The PDK used here is ASAP7 with modified .lib files: the timing, capacitance and power values were changed, while the .lef, .gds and wire RC files are unchanged. All results below are for the modified .lib, and differ from what the original PDK gives.

<file path="src/rtl/sync_fire_pkg.sv">
// Shared types and constants for the synchronous firing scheduler.
// Latency: n/a (declarations only).
// Backpressure: n/a.
package sync_fire_pkg;

    typedef enum logic [1:0] {
        MODE_RR   = 2'd0,
        MODE_LFSR = 2'd1,
        MODE_EXT  = 2'd2,
        MODE_HOLD = 2'd3
    } mode_t;

    // Galois form of x^16+x^14+x^13+x^11+1, right-shifting.
    localparam logic [15:0] LFSR_TAPS         = 16'hB400;
    localparam logic [15:0] LFSR_DEFAULT_SEED = 16'hACE1;

    function automatic logic [15:0] lfsr_step(input logic [15:0] s);
        lfsr_step = {1'b0, s[15:1]} ^ (s[0] ? LFSR_TAPS : 16'h0000);
    endfunction

endpackage

</file>
<file path="src/rtl/fire_rotate_pick.sv">
// Rotating-priority search: first set bit of vec at or after start, wrapping.
// Latency: combinational.
// Backpressure: none.
module fire_rotate_pick #(
    parameter int N = 8
) (
    input  logic [N-1:0]         vec,
    input  logic [$clog2(N)-1:0] start,
    output logic                 found,
    output logic [$clog2(N)-1:0] idx
);

    localparam int IW = $clog2(N);

    always_comb begin
        found = 1'b0;
        idx   = '0;
        for (int i = 0; i < N; i++) begin
            int            p;
            logic [IW-1:0] pi;
            p = int'(start) + i;
            if (p >= N) p = p - N;
            pi = p[IW-1:0];
            if (!found && vec[pi]) begin
                found = 1'b1;
                idx   = pi;
            end
        end
    end

endmodule

</file>
<file path="src/rtl/sync_fire_scheduler.sv">
// Picks at most one excited signal per cycle to fire; tracks progress and deadlock.
// Latency: 1 cycle from excitation to registered fire outputs.
// Backpressure: none; a just-fired signal is masked for one cycle until its flop updates.
module sync_fire_scheduler
    import sync_fire_pkg::*;
#(
    parameter int          N               = 8,
    parameter int          IDXW            = $clog2(N),
    parameter int          DEADLOCK_CYCLES = 16,
    parameter logic [15:0] LFSR_SEED       = LFSR_DEFAULT_SEED
) (
    input  logic            clk,
    input  logic            reset,
    input  logic [1:0]      mode,
    input  logic [IDXW-1:0] ext_idx,
    input  logic [N-1:0]    precap,
    input  logic [N-1:0]    state,
    output logic            fire_valid,
    output logic [IDXW-1:0] fire_idx,
    output logic [N-1:0]    fire_onehot,
    output logic            quiescent,
    output logic            deadlock,
    output logic [15:0]     fire_count
);

    localparam int              SW        = $clog2(DEADLOCK_CYCLES + 1);
    localparam logic [SW-1:0]   DC_W      = DEADLOCK_CYCLES[SW-1:0];
    localparam logic [IDXW:0]   N_W       = N[IDXW:0];
    localparam logic [IDXW-1:0] LAST      = IDXW'(N - 1);
    localparam logic [15:0]     SEED_EFF  = (LFSR_SEED == 16'h0000) ? 16'h0001 : LFSR_SEED;

    logic [IDXW-1:0] ptr;
    logic [15:0]     lfsr;
    logic [SW-1:0]   stall;

    logic [N-1:0]    excited;
    logic [N-1:0]    cand;
    logic [IDXW-1:0] rr_start;
    logic [IDXW-1:0] lfsr_start;
    logic [IDXW-1:0] pick_start;
    logic            pick_found;
    logic [IDXW-1:0] pick_idx;
    mode_t           mode_e;

    logic            sel_vld;
    logic [IDXW-1:0] sel_idx;
    logic [N-1:0]    sel_oh;
    logic [SW-1:0]   stall_nxt;

    assign mode_e    = mode_t'(mode);
    assign excited   = precap ^ state;
    assign quiescent = ~|excited;
    // fire_onehot is zero whenever fire_valid is low, so it doubles as the mask.
    assign cand      = excited & ~fire_onehot;

    assign rr_start   = (ptr == LAST) ? '0 : ptr + IDXW'(1);
    assign lfsr_start = ({1'b0, lfsr[IDXW-1:0]} >= N_W) ? lfsr[IDXW-1:0] - N_W[IDXW-1:0]
                                                        : lfsr[IDXW-1:0];
    assign pick_start = (mode_e == MODE_LFSR) ? lfsr_start : rr_start;

    fire_rotate_pick #(.N(N)) u_pick (
        .vec   (cand),
        .start (pick_start),
        .found (pick_found),
        .idx   (pick_idx)
    );

    always_comb begin
        sel_vld = 1'b0;
        sel_idx = '0;
        sel_oh  = '0;
        case (mode_e)
            MODE_RR, MODE_LFSR: begin
                sel_vld = pick_found;
                sel_idx = pick_idx;
            end
            MODE_EXT: begin
                if (({1'b0, ext_idx} < N_W) && cand[ext_idx]) begin
                    sel_vld = 1'b1;
                    sel_idx = ext_idx;
                end
            end
            default: ;
        endcase
        if (sel_vld) sel_oh[sel_idx] = 1'b1;

        stall_nxt = '0;
        if (quiescent) stall_nxt = (stall == DC_W) ? stall : stall + SW'(1);
    end

    always_ff @(posedge clk) begin
        if (reset) begin
            fire_valid  <= 1'b0;
            fire_idx    <= '0;
            fire_onehot <= '0;
            ptr         <= LAST;
            lfsr        <= SEED_EFF;
            stall       <= '0;
            deadlock    <= 1'b0;
            fire_count  <= '0;
        end else begin
            fire_valid  <= sel_vld;
            fire_idx    <= sel_idx;
            fire_onehot <= sel_oh;
            if (sel_vld && mode_e == MODE_RR) ptr <= sel_idx;
            lfsr  <= lfsr_step(lfsr);
            stall <= stall_nxt;
            if (stall_nxt == DC_W) deadlock <= 1'b1;
            if (fire_valid && fire_count != 16'hFFFF) fire_count <= fire_count + 16'd1;
        end
    end

endmodule
</file>
<file path="config.mk">
export PLATFORM = asap7
export DESIGN_NAME = sync_fire_scheduler
export DESIGN_NICKNAME = d
export VERILOG_FILES = /design/src/rtl/sync_fire_pkg.sv /design/src/rtl/fire_rotate_pick.sv /design/src/rtl/sync_fire_scheduler.sv
export SDC_FILE = /design/constraint.sdc
export NUM_CORES = 1
export LEC_CHECK = 0
export BUFFER_PORTS_ARGS = -buffer_cell BUFx4_ASAP7_75t_R
export CAP_MARGIN = 25
export CORE_MARGIN = 1
export CORE_UTILIZATION = 56
export CORNER = WC
export DETAILED_ROUTE_END_ITERATION = 7
export PLACE_DENSITY = 0.83
export SYNTH_ARGS = -nofsm -noshare
export SYNTH_HDL_FRONTEND = slang
export SYNTH_HIERARCHICAL = 1
export SYNTH_MINIMUM_KEEP_SIZE = 0
export SYNTH_SLANG_ARGS = --single-unit
export WC_NLDM_LIB_FILES = /design/modified/asap7sc7p5t_AO_RVT_SS_nldm_211120.lib /design/modified/asap7sc7p5t_INVBUF_RVT_SS_nldm_220122.lib /design/modified/asap7sc7p5t_OA_RVT_SS_nldm_211120.lib /design/modified/asap7sc7p5t_SIMPLE_RVT_SS_nldm_211120.lib /design/modified/asap7sc7p5t_SEQ_RVT_SS_nldm_220123.lib
</file>
<file path="constraint.sdc">
# times in ps, capacitances in fF
create_clock -name clk -period 1260 [get_ports clk]
set_input_delay 126 -clock clk [delete_from_list [all_inputs] [get_ports clk]]
set_output_delay 126 -clock clk [all_outputs]
set_load 0.5 [all_outputs]
</file>
<file path="asap7_excerpts/config.mk">
# Some lines of asap7/config.mk
# The design's config.mk overrides what is set with ?=.
export DONT_USE_CELLS          = *x1p*_ASAP7* *xp*_ASAP7*
export DONT_USE_CELLS          += SDF* ICG*
export IO_PLACER_H             ?= M4
export IO_PLACER_V             ?= M5
export PLACE_DENSITY ?= 0.60
export MIN_ROUTING_LAYER       ?= M2
export MIN_CLK_ROUTING_LAYER   ?= M4
export MAX_ROUTING_LAYER       ?= M7
</file>
<file path="asap7_excerpts/tech.lef">
# Some lines of asap7/lef/asap7_tech_1x_201209.lef
LAYER M1
  TYPE ROUTING ;
  DIRECTION VERTICAL ;
  PITCH 0.036 ;
  WIDTH 0.018 ;
END M1
LAYER M2
  TYPE ROUTING ;
  DIRECTION HORIZONTAL ;
  WIDTH 0.018 ;
  PITCH 0.045 0.036 ;
END M2
LAYER M3
  TYPE ROUTING ;
  DIRECTION VERTICAL ;
  PITCH 0.036 ;
  WIDTH 0.018 ;
END M3
LAYER M4
  TYPE ROUTING ;
  DIRECTION HORIZONTAL ;
  PITCH 0.048 ;
  WIDTH 0.024 ;
END M4
LAYER M5
  TYPE ROUTING ;
  DIRECTION VERTICAL ;
  PITCH 0.048 ;
  WIDTH 0.024 ;
END M5
LAYER M6
  TYPE ROUTING ;
  DIRECTION HORIZONTAL ;
  PITCH 0.064 ;
  WIDTH 0.032 ;
END M6
LAYER M7
  TYPE ROUTING ;
  DIRECTION VERTICAL ;
  PITCH 0.064 ;
  WIDTH 0.032 ;
  TYPE ROUTING ;
  DIRECTION VERTICAL ;
END M7
# Some lines of asap7/lef/asap7sc7p5t_28_R_1x_220121a.lef
SITE asap7sc7p5t
  CLASS CORE ;
  SIZE 0.054 BY 0.270 ;
END asap7sc7p5t
</file>
<file path="asap7_excerpts/setRC.tcl">
# Some lines of asap7/setRC.tcl
# Resistance in kohm and capacitance in fF, per um of wire. Final timing uses extracted values instead.
set_layer_rc -layer M2 -resistance 4.62311E-02 -capacitance 1.84542E-01
set_layer_rc -layer M3 -resistance 3.63251E-02 -capacitance 1.53955E-01
set_layer_rc -layer M4 -resistance 2.03083E-02 -capacitance 1.89434E-01
set_layer_rc -layer M5 -resistance 1.93005E-02 -capacitance 1.71593E-01
set_layer_rc -layer M6 -resistance 1.18619E-02 -capacitance 1.76146E-01
set_layer_rc -layer M7 -resistance 1.25311E-02 -capacitance 1.47030E-01
set_wire_rc -signal -resistance 3.23151E-02 -capacitance 1.73323E-01
set_wire_rc -clock -resistance 5.13971E-02 -capacitance 1.44549E-01
</file>
<file path="asap7_excerpts/modified/cells.lib">
/* modified .lib (not the original values) */
/* Excerpt of the modified library that the flow read. It holds, for a selection of cell families,
   the type with the most total area after synthesis of run 1. Some cells of the worst setup path
   after synthesis of run 1 are included. Some of that path's arcs have their delay table, with only
   the index points near the path's slews and loads. Of an arc's conditions, only those that set its
   delay on the path are kept. The other tables are samples, cut to their first index points. All
   files have the units and conditions of the first. Everything else is left out. */
/* /design/modified/asap7sc7p5t_AO_RVT_SS_nldm_211120.lib (modified) */
library (asap7sc7p5t_AO_RVT_SS_nldm_211120) {
  delay_model : table_lookup;
  capacitive_load_unit (1,ff);
  leakage_power_unit : "1pW";
  time_unit : "1ps";
  voltage_unit : "1V";
  nom_voltage : 0.63;
  lu_table_template (delay_template_7x7_x1) {
    variable_1 : input_net_transition;
    variable_2 : total_output_net_capacitance;
  }
  cell (AO21x1_ASAP7_75t_R) {
    area : 0.08748;
    leakage_power () {
      value : 2010.42;
    }
    pin (Y) {
      direction : output;
      function : "(A1 * A2) + (B)";
      max_capacitance : 46.08;
    }
    pin (A1) {
      direction : input;
      capacitance : 0.349864;
    }
    pin (A2) {
      direction : input;
      capacitance : 0.359211;
    }
    pin (B) {
      direction : input;
      capacitance : 0.359816;
    }
  }
  cell (AO32x1_ASAP7_75t_R) {
    area : 0.11664;
    pin (Y) {
      direction : output;
      function : "(A1 * A2 * A3) + (B1 * B2)";
      max_capacitance : 46.08;
      timing () {
        related_pin : "B1";
        timing_sense : positive_unate;
        timing_type : combinational;
        when : "(A1 * A2 * !A3 * B2)";
        cell_fall (delay_template_7x7_x1) {
          index_1 ("10, 20");
          index_2 ("0.72, 1.44");
          values ( \
            "47.0814, 52.768", \
            "49.9689, 55.6677" \
          );
        }
      }
    }
    pin (A1) {
      direction : input;
      capacitance : 0.317545;
    }
    pin (A2) {
      direction : input;
      capacitance : 0.260341;
    }
    pin (A3) {
      direction : input;
      capacitance : 0.293185;
    }
    pin (B1) {
      direction : input;
      capacitance : 0.282467;
    }
    pin (B2) {
      direction : input;
      capacitance : 0.253704;
    }
  }
}
/* /design/modified/asap7sc7p5t_INVBUF_RVT_SS_nldm_220122.lib (modified) */
library (asap7sc7p5t_INVBUF_RVT_SS_nldm_211120) {
  lu_table_template (delay_template_7x7_x1) {
    variable_1 : input_net_transition;
    variable_2 : total_output_net_capacitance;
  }
  cell (BUFx2_ASAP7_75t_R) {
    area : 0.0729;
    leakage_power () {
      value : 2055.63;
    }
    pin (Y) {
      direction : output;
      function : "A";
      max_capacitance : 92.16;
      timing () {
        related_pin : "A";
        timing_sense : positive_unate;
        timing_type : combinational;
        cell_fall (delay_template_7x7_x1) {
          index_1 ("5, 10, 20, 40");
          index_2 ("1.44, 2.88, 5.76");
          values ( \
            "32.6744, 38.158, 47.4795", \
            "34.6238, 40.0898, 49.4245", \
            "38.8909, 44.3763, 53.6985", \
            "47.1873, 52.6817, 61.9669" \
          );
        }
      }
    }
    pin (A) {
      direction : input;
      capacitance : 0.45585;
    }
  }
  cell (INVx1_ASAP7_75t_R) {
    area : 0.04374;
    leakage_power () {
      value : 572.798;
    }
    pin (Y) {
      direction : output;
      function : "!A";
      max_capacitance : 46.08;
      timing () {
        related_pin : "A";
        timing_sense : negative_unate;
        timing_type : combinational;
        cell_rise (delay_template_7x7_x1) {
          index_1 ("10, 20, 40");
          index_2 ("2.88, 5.76, 11.52");
          values ( \
            "24.9204, 42.7776, 78.4615", \
            "28.4361, 46.2723, 81.9511", \
            "35.7986, 53.6864, 89.2568" \
          );
        }
      }
    }
    pin (A) {
      direction : input;
      capacitance : 0.561403;
    }
  }
}
/* /design/modified/asap7sc7p5t_OA_RVT_SS_nldm_211120.lib (modified) */
library (asap7sc7p5t_OA_RVT_SS_nldm_211120) {
  lu_table_template (delay_template_7x7_x1) {
    variable_1 : input_net_transition;
    variable_2 : total_output_net_capacitance;
  }
  cell (OA211x2_ASAP7_75t_R) {
    area : 0.11664;
    leakage_power () {
      value : 3501.76;
    }
    pin (Y) {
      direction : output;
      function : "(A1 * B * C) + (A2 * B * C)";
      max_capacitance : 92.16;
      timing () {
        related_pin : "C";
        timing_sense : positive_unate;
        timing_type : combinational;
        when : "(A1 * A2 * B)";
        cell_fall (delay_template_7x7_x1) {
          index_1 ("10, 20");
          index_2 ("1.44, 2.88");
          values ( \
            "73.3871, 81.4905", \
            "77.73, 85.8468" \
          );
        }
      }
    }
    pin (A1) {
      direction : input;
      capacitance : 0.452518;
    }
    pin (A2) {
      direction : input;
      capacitance : 0.481403;
    }
    pin (B) {
      direction : input;
      capacitance : 0.364942;
    }
    pin (C) {
      direction : input;
      capacitance : 0.375156;
    }
  }
}
/* /design/modified/asap7sc7p5t_SIMPLE_RVT_SS_nldm_211120.lib (modified) */
library (asap7sc7p5t_SIMPLE_RVT_SS_nldm_211120) {
  lu_table_template (delay_template_7x7_x1) {
    variable_1 : input_net_transition;
    variable_2 : total_output_net_capacitance;
  }
  power_lut_template (power_template_7x7_x1) {
    variable_1 : input_transition_time;
    variable_2 : total_output_net_capacitance;
  }
  cell (AND2x2_ASAP7_75t_R) {
    area : 0.08748;
    leakage_power () {
      value : 3342.52;
    }
    pin (Y) {
      direction : output;
      function : "(A * B)";
      max_capacitance : 92.16;
      internal_power () {
        related_pin : "B";
        rise_power (power_template_7x7_x1) {
          index_1 ("5, 10");
          index_2 ("1.44, 2.88, 5.76");
          values ( \
            "0.0916397, 0.0956327, 0.0991789", \
            "0.090519, 0.0942473, 0.0978905" \
          );
        }
      }
    }
    pin (A) {
      direction : input;
      capacitance : 0.420646;
    }
    pin (B) {
      direction : input;
      capacitance : 0.460965;
    }
  }
  cell (AND4x2_ASAP7_75t_R) {
    area : 0.11664;
    pin (Y) {
      direction : output;
      function : "(A * B * C * D)";
      max_capacitance : 92.16;
      timing () {
        related_pin : "C";
        timing_sense : positive_unate;
        timing_type : combinational;
        cell_fall (delay_template_7x7_x1) {
          index_1 ("10, 20, 40, 80");
          index_2 ("1.44, 2.88, 5.76");
          values ( \
            "21.6124, 25.0659, 31.0293", \
            "24.3687, 27.8203, 33.7858", \
            "29.8995, 33.368, 39.3329", \
            "38.3114, 41.9526, 48.09" \
          );
        }
      }
    }
    pin (A) {
      direction : input;
      capacitance : 0.518803;
    }
    pin (B) {
      direction : input;
      capacitance : 0.479536;
    }
    pin (C) {
      direction : input;
      capacitance : 0.476125;
    }
    pin (D) {
      direction : input;
      capacitance : 0.492738;
    }
  }
  cell (NAND2x1_ASAP7_75t_R) {
    area : 0.08748;
    leakage_power () {
      value : 1336.07;
    }
    pin (Y) {
      direction : output;
      function : "(!A) + (!B)";
      max_capacitance : 46.08;
      timing () {
        related_pin : "A";
        timing_sense : negative_unate;
        timing_type : combinational;
        cell_rise (delay_template_7x7_x1) {
          index_1 ("20, 40, 80");
          index_2 ("2.88, 5.76, 11.52");
          values ( \
            "25.2083, 38.7883, 65.7069", \
            "30.7457, 44.0575, 71.0556", \
            "41.116, 55.2519, 82.3316" \
          );
        }
      }
      internal_power () {
        related_pin : "B";
        rise_power (power_template_7x7_x1) {
          index_1 ("5, 10, 20");
          index_2 ("0.72, 1.44, 2.88");
          values ( \
            "0.0990938, 0.102193, 0.104448", \
            "0.095024, 0.098905, 0.101593", \
            "0.0918637, 0.0939571, 0.0978758" \
          );
        }
      }
    }
    pin (A) {
      direction : input;
      capacitance : 0.749168;
    }
    pin (B) {
      direction : input;
      capacitance : 0.7488;
    }
  }
  cell (NOR2x1_ASAP7_75t_R) {
    area : 0.08748;
    leakage_power () {
      value : 1582.46;
    }
    pin (Y) {
      direction : output;
      function : "(!A * !B)";
      max_capacitance : 46.08;
      timing () {
        related_pin : "B";
        timing_sense : negative_unate;
        timing_type : combinational;
        cell_fall (delay_template_7x7_x1) {
          index_1 ("20, 40, 80, 160");
          index_2 ("0.72, 1.44, 2.88");
          values ( \
            "17.7782, 22.1731, 30.3695", \
            "23.6874, 29.672, 39.0192", \
            "32.078, 40.5038, 53.331", \
            "44.2045, 55.6975, 73.7734" \
          );
        }
      }
    }
    pin (A) {
      direction : input;
      capacitance : 0.742762;
    }
    pin (B) {
      direction : input;
      capacitance : 0.754967;
    }
  }
  cell (OR3x1_ASAP7_75t_R) {
    area : 0.08748;
    leakage_power () {
      value : 1033.5;
    }
    pin (Y) {
      direction : output;
      function : "(A) + (B) + (C)";
      max_capacitance : 46.08;
      timing () {
        related_pin : "A";
        timing_sense : positive_unate;
        timing_type : combinational;
        cell_fall (delay_template_7x7_x1) {
          index_1 ("20, 40");
          index_2 ("0.72, 1.44, 2.88, 5.76");
          values ( \
            "39.7686, 44.8516, 53.1502, 67.4208", \
            "44.8688, 49.9202, 58.2238, 72.4911" \
          );
        }
      }
    }
    pin (A) {
      direction : input;
      capacitance : 0.417376;
    }
    pin (B) {
      direction : input;
      capacitance : 0.388286;
    }
    pin (C) {
      direction : input;
      capacitance : 0.388682;
    }
  }
  cell (XNOR2x2_ASAP7_75t_R) {
    area : 0.16038;
    pin (Y) {
      direction : output;
      function : "(A * B) + (!A * !B)";
      max_capacitance : 92.16;
      timing () {
        related_pin : "A";
        timing_sense : negative_unate;
        timing_type : combinational;
        when : "!B";
        cell_fall (delay_template_7x7_x1) {
          index_1 ("40, 80");
          index_2 ("1.44, 2.88");
          values ( \
            "81.3823, 88.6621", \
            "92.9254, 100.252" \
          );
        }
      }
    }
    pin (A) {
      direction : input;
      capacitance : 0.875125;
    }
    pin (B) {
      direction : input;
      capacitance : 0.833027;
    }
  }
  cell (XOR2x2_ASAP7_75t_R) {
    area : 0.16038;
    leakage_power () {
      value : 3357.36;
    }
    pin (Y) {
      direction : output;
      function : "(A * !B) + (!A * B)";
      max_capacitance : 92.16;
    }
    pin (A) {
      direction : input;
      capacitance : 0.821837;
    }
    pin (B) {
      direction : input;
      capacitance : 0.874121;
    }
  }
}
/* /design/modified/asap7sc7p5t_SEQ_RVT_SS_nldm_220123.lib (modified) */
library (asap7sc7p5t_SEQ_RVT_SS_nldm_220123) {
  lu_table_template (delay_template_7x7) {
    variable_1 : input_net_transition;
    variable_2 : total_output_net_capacitance;
  }
  power_lut_template (passive_power_template_7x1) {
    variable_1 : input_transition_time;
  }
  cell (DFFHQNx1_ASAP7_75t_R) {
    area : 0.2916;
    leakage_power () {
      value : 4250.12;
    }
    pin (QN) {
      direction : output;
      function : "IQN";
      max_capacitance : 46.08;
      timing () {
        related_pin : "CLK";
        timing_sense : non_unate;
        timing_type : rising_edge;
        cell_rise (delay_template_7x7) {
          index_1 ("5, 10, 20");
          index_2 ("0.72, 1.44, 2.88");
          values ( \
            "67.5156, 75.004, 87.2659", \
            "69.2865, 76.7698, 89.0374", \
            "72.8931, 80.3716, 92.6346" \
          );
        }
      }
    }
    pin (CLK) {
      direction : input;
      capacitance : 0.348378;
      internal_power () {
        when : "(!D * !QN)";
        fall_power (passive_power_template_7x1) {
          index_1 ("5, 10");
          values ( \
            "0.315911, 0.314439" \
          );
        }
      }
    }
    pin (D) {
      direction : input;
      capacitance : 0.409286;
    }
    ff (IQN,IQNN) {
      clocked_on : "CLK";
      next_state : "!D";
    }
  }
}
</file>
The following results are with the modified .lib, not the original.
# The excerpt's cells in the synthesized netlist of run 1
[synth_cell_usage]
columns = ["lib_cell", "n", "area_um2"]
rows = [
  ["DFFHQNx1", 53, 15.455],
  ["NAND2x1", 32, 2.799],
  ["AND2x2", 26, 2.274],
  ["INVx1", 52, 2.274],
  ["NOR2x1", 23, 2.012],
  ["OA211x2", 17, 1.983],
  ["XOR2x2", 12, 1.925],
  ["XNOR2x2", 11, 1.764],
  ["OR3x1", 20, 1.750],
  ["AO21x1", 17, 1.487],
  ["BUFx2", 17, 1.239],
  ["AO32x1", 3, 0.350],
  ["AND4x2", 2, 0.233],
  ["types not in the excerpt (23)", 111, 11.956],
  ["all cells", 396, 47.502],
]

# Worst setup path after synthesis of run 1, arc by arc
# No wires, ideal clock.
[synth_launch]
path_kind = "input -> register"
port_arrival_ps = 126.0
[synth_path_arcs]
columns = ["lib_cell", "arc", "edges", "in_slew_ps", "load_fF", "arc_delay_ps", "t_out_ps"]
rows = [
  ["INVx1", "A->Y", "rise->fall", 0.0, 2.52, 14.6, 140.6],
  ["NAND2x1", "A->Y", "fall->rise", 26.5, 3.32, 29.1, 169.6],
  ["NOR2x1", "B->Y", "rise->fall", 43.0, 0.36, 21.2, 190.9],
  ["AO21x1", "B->Y", "fall->fall", 21.3, 0.46, 36.2, 227.1],
  ["BUFx2", "A->Y", "fall->fall", 14.0, 0.85, 34.1, 261.2],
  ["BUFx4f", "A->Y", "fall->fall", 14.3, 5.36, 39.3, 300.5],
  ["INVx1", "A->Y", "fall->rise", 24.4, 3.70, 35.1, 335.6],
  ["XNOR2x2", "A->Y", "rise->fall", 55.6, 1.95, 88.4, 424.1],
  ["OR3x1", "A->Y", "fall->fall", 28.3, 2.25, 51.6, 475.7],
  ["OA21x2", "B->Y", "fall->fall", 31.2, 1.81, 45.7, 521.4],
  ["AND4x2", "C->Y", "fall->fall", 25.6, 2.45, 28.3, 549.8],
  ["OA211x2", "C->Y", "fall->fall", 14.5, 0.42, 69.6, 619.3],
  ["OR3x1", "A->Y", "fall->fall", 24.8, 0.53, 39.7, 659.0],
  ["BUFx3", "A->Y", "fall->fall", 15.6, 0.28, 30.4, 689.4],
  ["AO32x1", "B1->Y", "fall->fall", 10.5, 0.36, 44.4, 733.8],
  ["AO21x1", "B->Y", "fall->fall", 16.4, 0.46, 34.9, 768.7],
  ["BUFx2", "A->Y", "fall->fall", 13.8, 3.11, 42.5, 811.2],
  ["OR2x2", "B->Y", "fall->fall", 27.1, 0.34, 34.1, 845.3],
  ["AO21x1", "A1->Y", "fall->fall", 11.3, 0.46, 32.1, 877.4],
  ["BUFx2", "A->Y", "fall->fall", 14.1, 0.40, 32.5, 909.8],
]
[synth_capture]
t_arrival_ps = 909.8
required_time_ps = 1251.4
path_slack_ps = 341.6

The following results are with the modified .lib, not the original.
==> metrics, run 1 <==
drt wl/cell 1.68 um; CP cell instances XOR2x2, AO21x1, BUFx3, NOR2x1, XNOR2x2, OR3x1, OA21x2, AND4x2, OA211x2, OR3x1, AO32x1, AO21x1, INVx1, AND4x1; IO Port Bufs 52; clk sink count 53; DP Wirelength 683 um; fmax 1070 MHz; Mapped Cells 396; post-cts sizing count 0; Worst path slowest cell DFFHQNx1; syn nets 419; clk slew on worst S/H paths 89 ps; Routability Congestion 0.616; Worst-Skew Late Latency 104 ps; library cells used by synthesis 36; ys flop type DFFHQNx1; Final Net Count 455; Area Overhead vs Synth 12.5%; first-pass iteration count of the detailed router 4; worst setup path category register to register; Fillers 458; hold_buf cts 0; reg2reg end fire_onehot[0]; CP Data Arrival Time 1028 ps; DRT antenna net count 0; global-route wire length before repair 1400 um; largest net degree at the start of global routing 23; row cnt 33; area of the multi-input gates 27.3 um^2; Post-CTS Setup Bufs 0; leakage 842 nW; syn avg cell area 0.120 um^2; grt total ovfl 0; Sequential Area 15.5 um^2; via count 3386; Root Driver BUFx2; worst hold path type register to register; gr usage total 8.38%; TritonCTS clock tree done; I/O Pins 53; YS warnings 33; Num CTS Buffers 5; routed wire length 839 um; H-tree levels 2; Die Y 11.2 um; Hold EP lfsr[9]; worst-case clock buffer depth 2; setup violators final 0; Hold Vio Cnt, Final 0; Worst EP required 1351 ps; die width 11.2 um; Core ar. 81.8 um^2; Hold Crit Depth 1; async set or reset register ratio after synthesis 0%; R2R depth 14; CP Launch Type register; outcome finished clean; Die ar. 126 um^2; RSZ-0062 raised after global routing false; maxcap violations 0; Critical Path Fanout Max 17; Tightest Pin Transition 213 ps; Via density 6.79; hold_ws 57.9 ps; slew margin rel. 33.4%; Cell Pwr Density 2000 mW/mm^2; reg2reg setup slack 323 ps; worst clock skew 16.4 ps; mapped cell area 47.5 um^2; starting density of the core 58.1%; number of synthesized register bits 53; worst reg2reg path startpoint ptr[0]; DRC viols 0; 1st-iter DRT viols 94; layout cell share with drive strength beyond 1 36.3%; Seq/Total Area, Yosys 32.5%; Setup Total Neg Slack 0 ps; Diodes inserted 0; maximum VDD drop 0.000677 V; vias in the first global route 3215; Worst setup EP type register; minimum clock period 937 ps; hold_sp lfsr[10]; fin crit share 74.4%; Max Slew Vio Count 0; delay of the slowest critical-path stage 115 ps
[synthesized netlist by cell type (3+ instances only)]
cell | n | area [um^2]
AND4x1 | 13 | 1.33
BUFx2 | 17 | 1.24
OAI21x1 | 12 | 1.40
AO32x1 | 3 | 0.350
OR3x1 | 20 | 1.75
AND3x1 | 23 | 2.01
OA211x2 | 17 | 1.98
OR5x1 | 3 | 0.350
XOR2x2 | 12 | 1.92
AND2x2 | 26 | 2.27
OR4x1 | 13 | 1.33
BUFx6f | 3 | 0.437
XNOR2x2 | 11 | 1.76
NOR2x1 | 23 | 2.01
INVx1 | 52 | 2.27
OR2x2 | 9 | 0.787
OA21x2 | 14 | 1.43
AOI21x1 | 4 | 0.467
DFFHQNx1 | 53 | 15.5
AO21x1 | 17 | 1.49
NAND2x1 | 32 | 2.80
[cell families after synthesis]
kind of cell,share of synthesized area [%]
AOI/OAI and AO/OA,17.2
xor gates and xnor gates,8.50
buffers and inverters,9.91
DFF,32.5
and+or+nand+nor,31.9
[worst max path at each step]
stage                     cells after the start  slack [ps]              to     from
after floorplan                              20         342          ptr[2]  mode[1]
after global placement                       17         284  fire_onehot[2]  mode[1]
after detailed placement                     17         272  fire_onehot[2]  mode[1]
after CTS                                    14         336  fire_onehot[0]   ptr[0]
after global routing                         14         296  fire_onehot[0]   ptr[0]
final                                        14         323  fire_onehot[0]   ptr[0]
[cell usage in the layout (no fill, tap or decap), types with 12 or more instances in the layout]
| master | Yosys | layout |
|---|---|---|
| AND4x1 | 13 | 13 |
| OR4x1 | 13 | 13 |
| XOR2x2 | 12 | 12 |
| OAI21x1 | 12 | 12 |
| AND3x1 | 23 | 23 |
| BUFx4 | 0 | 52 |
| OA211x2 | 17 | 17 |
| OR3x1 | 20 | 20 |
| INVx1 | 52 | 52 |
| NOR2x1 | 23 | 23 |
| OA21x2 | 14 | 14 |
| AND2x2 | 26 | 26 |
| NAND2x1 | 32 | 32 |
| AO21x1 | 17 | 17 |
| DFFHQNx1 | 53 | 53 |
[critical path, delay by kind of cell (launching register included)]
kind,cells,cell delay [ps]
AO/OA/AOI/OAI,5,330
AND/OR/NAND/NOR,5,205
XOR/XNOR,2,148
buffers and inverters,2,124
flip-flops,1,115
[registers in the layout (all words and copies together) (netlist names)]
signal / cells
ptr: 3
lfsr: 16
fire_valid: 1
stall: 5
fire_count: 16
deadlock: 1
fire_onehot: 8
fire_idx: 3
[report_power, final]
| group | internal (mW) | switching [mW] |
|---|---|---|
| registers | 0.0303 | 0.00188 |
| logic | 0.0277 | 0.0303 |
| clock network | 0.00416 | 0.0116 |
| total | 0.0622 | 0.0438 |
[per-layer routing]
layer / vias up / wire (um) / global-route usage, %
M6: 0 / 0 / 0
M3: 178 / 419 / 17.0
M1: 1395 / - / -
M2: 1774 / 315 / 18.9
M5: 0 / 22 / 1.58
M7: - / 0 / 0
M4: 39 / 81 / 3.20
[final cells by class]
cell class,instances,area share [%]
Clock inverter,3,0.955
Sequential cell,53,28.9
Multi-Input combinational cell,265,51.2
Tap cell,66,3.60
Timing Repair Buffer,54,10.3
Inverter,53,4.42
Clock buffer,5,0.682
[through the flow]
stage	power (mW)	cells	worst slack (ps)	cell area, um^2	util (%)
2_1_floorplan	0.0869	396	342	47.5	-
3_3_place_gp	0.0907	491	284	52.6	64.3
3_5_place_dp	0.0913	491	272	52.6	64.3
4_1_cts	0.106	499	336	53.4	65.3
5_1_grt	0.111	499	296	53.4	65.3
6_report	0.107	499	323	53.4	65.3
No activity file was read; power rests on OpenSTA's default activity.
==> inputs of run 2 (changes only) <==
--- a/config.mk
+++ b/config.mk
@@ -8,10 +8,10 @@
 export BUFFER_PORTS_ARGS = -buffer_cell BUFx4_ASAP7_75t_R
 export CAP_MARGIN = 25
 export CORE_MARGIN = 1
-export CORE_UTILIZATION = 56
+export CORE_UTILIZATION = 52
 export CORNER = WC
 export DETAILED_ROUTE_END_ITERATION = 7
-export PLACE_DENSITY = 0.83
+export PLACE_DENSITY = 0.81
 export SYNTH_ARGS = -nofsm -noshare
 export SYNTH_HDL_FRONTEND = slang
 export SYNTH_HIERARCHICAL = 1
==> constraint.sdc (replaced) <==
# times in ps, capacitances in fF
create_clock -name clk -period 810 [get_ports clk]
set_input_delay 81 -clock clk [delete_from_list [all_inputs] [get_ports clk]]
set_output_delay 81 -clock clk [all_outputs]
set_load 0.5 [all_outputs]
The following results are with the modified .lib, not the original.
==> metrics, run 2 (synthesis gave the netlist of run 1 again) <==
maximum VDD drop 0.00136 V (+100%); worst hold path type primary input to register; placed insts 530 (+7.9%); global-route wire length before repair 1490 um (+6.3%); via count 3572 (+5.5%); layout cell share with drive strength beyond 1 42.2% (+5.9 points); Final Net Count 494 (+8.6%); outcome finished clean; H-tree levels 2 (unchanged); minimum clock period 799 ps (-138 ps); worst setup path category register to register; row cnt 35 (+6.1%); drt wl/cell 1.68 um (about the same); vias in the first global route 3378 (+5.1%); Num CTS Buffers 5 (unchanged); Worst path slowest cell DFFHQNx1; Die Y 11.6 um (+3.1%); Tightest Pin Transition 140 ps (-73.5 ps); fmax 1250 MHz (+17%); Fillers 483 (+5.5%); DRT antenna net count 0 (unchanged); clk slew on worst S/H paths 84 ps (-5 ps); Routability Congestion 0.586 (-5.0%); Hold Vio Cnt, Final 0 (unchanged); hold_buf cts 0 (unchanged); Via density 6.59 (-2.9%); Largest delay share family, worst path compound AO/OA/AOI/OAI gates; worst-case clock buffer depth 2 (unchanged); DRC viols 0 (unchanged); largest net degree at the start of global routing 23 (unchanged); delay of the slowest critical-path stage 112 ps (-3 ps); gr usage total 8.26% (-0.12 points); CP Launch Type register; DP Wirelength 727 um (+6.4%); Placement Cell Area 56.0 um^2 (+6.5%); CP Data Arrival Time 891 ps (-137 ps); most frequent CP cell OR3x1; grt total ovfl 0 (unchanged); Worst-Skew Late Latency 103 ps (about the same); worst clock skew 10.9 ps (-5.51 ps); Area Overhead vs Synth 20.4%; die width 11.6 um (+3.1%); area of the multi-input gates 27.4 um^2 (+0.11%); setup violators final 0 (unchanged); Diodes inserted 0 (unchanged); Critical Path Fanout Max 7 (-10); starting density of the core 52.9% (-5.2 points); CP Buf/Inv Count 2 (unchanged); IO Port Bufs 52 (unchanged); fin crit share 98.7% (+24 points); Max Slew Vio Count 0 (unchanged); Worst EP required 901 ps (-449 ps); maxcap violations 0 (unchanged); TritonCTS clock tree done; most common cell after layout, fill and taps aside DFFHQNx1; Root Driver BUFx2; leakage 923 nW (+9.7%); 1st-iter DRT viols 91 (-3.2%); Core ar. 89.8 um^2 (+9.8%); fin area 57.2 um^2 (+7.0%); commonest cells after routing, fill and taps aside DFFHQNx1, BUFx4, INVx1; I/O Pins 53 (unchanged); Die ar. 134 um^2 (+6.3%); Layout Cells excl Fill 542 (+8.6%); first-pass iteration count of the detailed router 4 (unchanged); slew margin rel. 56.4% (+23 points); clk sink count 53 (unchanged); CP cell instances XOR2x2, AO21x2, BUFx6f, NOR2x1, XNOR2x2, OR3x1, OA21x2, AND4x2, OA211x2, OR3x1, AO32x1, AO21x1, INVx1, AND4x1; Cell Pwr Density 3280 mW/mm^2 (+64%); Sequential Area 15.5 um^2 (unchanged); routed wire length 911 um (+8.6%); Largest regs fire_count: 16 flops, lfsr: 16 flops, fire_onehot: 8 flops; Worst setup EP type register
run 2: changes by cell type in the layout (fill, tap and decap cells not counted):
cell    previous run  this run
INVx1             52        51
BUFx3              2        36
AO21x2             1         3
BUFx6f             0         3
AO21x1            17        15
INVx4              2         3
BUFx2              5         7
run 2: metrics by stage:
stage	hold slack (ps)	total power, mW	util (%)	setup slack (ps)	setup TNS (ps)
global route	13.4	0.195	63.7	-2.32	-2.32
global placement	60.4	0.161	62.3	-12.1	-49.3
floorplan	59.6	0.136	-	-54.7	-179
finish	23.4	0.188	63.7	10.6	0
detailed placement	60.1	0.162	62.3	-31.6	-147
CTS	20.6	0.185	63.3	6.10	0
run 2: report_power, final:
group          switching, mW  leakage, nW  internal [mW]
logic                 0.0520          717         0.0600
registers            0.00283          197         0.0472
clock network         0.0182         9.25        0.00647
run 2: layer usage:
layer,up-vias,wire (um),global-route usage (%)
M7,-,0,0
M6,0,0,0
M5,0,38,2.83
M4,37,68,1.99
M3,197,451,17.1
M2,1865,354,18.2
M1,1473,-,-
run 2: path summary, 6_finish.rpt:
| path | start | slack [ps] | cells past startpoint | end |
|---|---|---|---|---|
| setup / recovery | ptr[0] | 11 | 14 | fire_onehot[2] |
| hold / removal | ext_idx[1] | 23 | 3 | fire_onehot[1] |
| setup reg to reg | ptr[0] | 11 | 14 | fire_onehot[2] |
| hold reg to reg | lfsr[12] | 58 | 1 | lfsr[11] |
run 2: worst reg2reg max path, stage delays in order, from the launching register on:
cell      delay (ps)
DFFHQNx1         112
XOR2x2            67
AO21x2            53
BUFx6f            44
NOR2x1            29
XNOR2x2           83
OR3x1             54
OA21x2            44
AND4x2            24
OA211x2           66
OR3x1             43
AO32x1            47
AO21x1            57
INVx1             27
AND4x1            36
run 2: layout make-up:
class                           instances  share of cell area (%)
Multi-Input combinational cell        265                    47.9
Sequential cell                        53                    27.0
Timing Repair Buffer                   93                    15.8
Inverter                               53                    4.21
Tap cell                               70                    3.57
Clock inverter                          3                   0.892
Clock buffer                            5                   0.637
run 2: what timing repair did:
item / 4_1_cts / 5_1_grt
gates resized for setup: 0 / 2
setup buffers: 0 / 2
setup endpoints to repair: 0 / 5
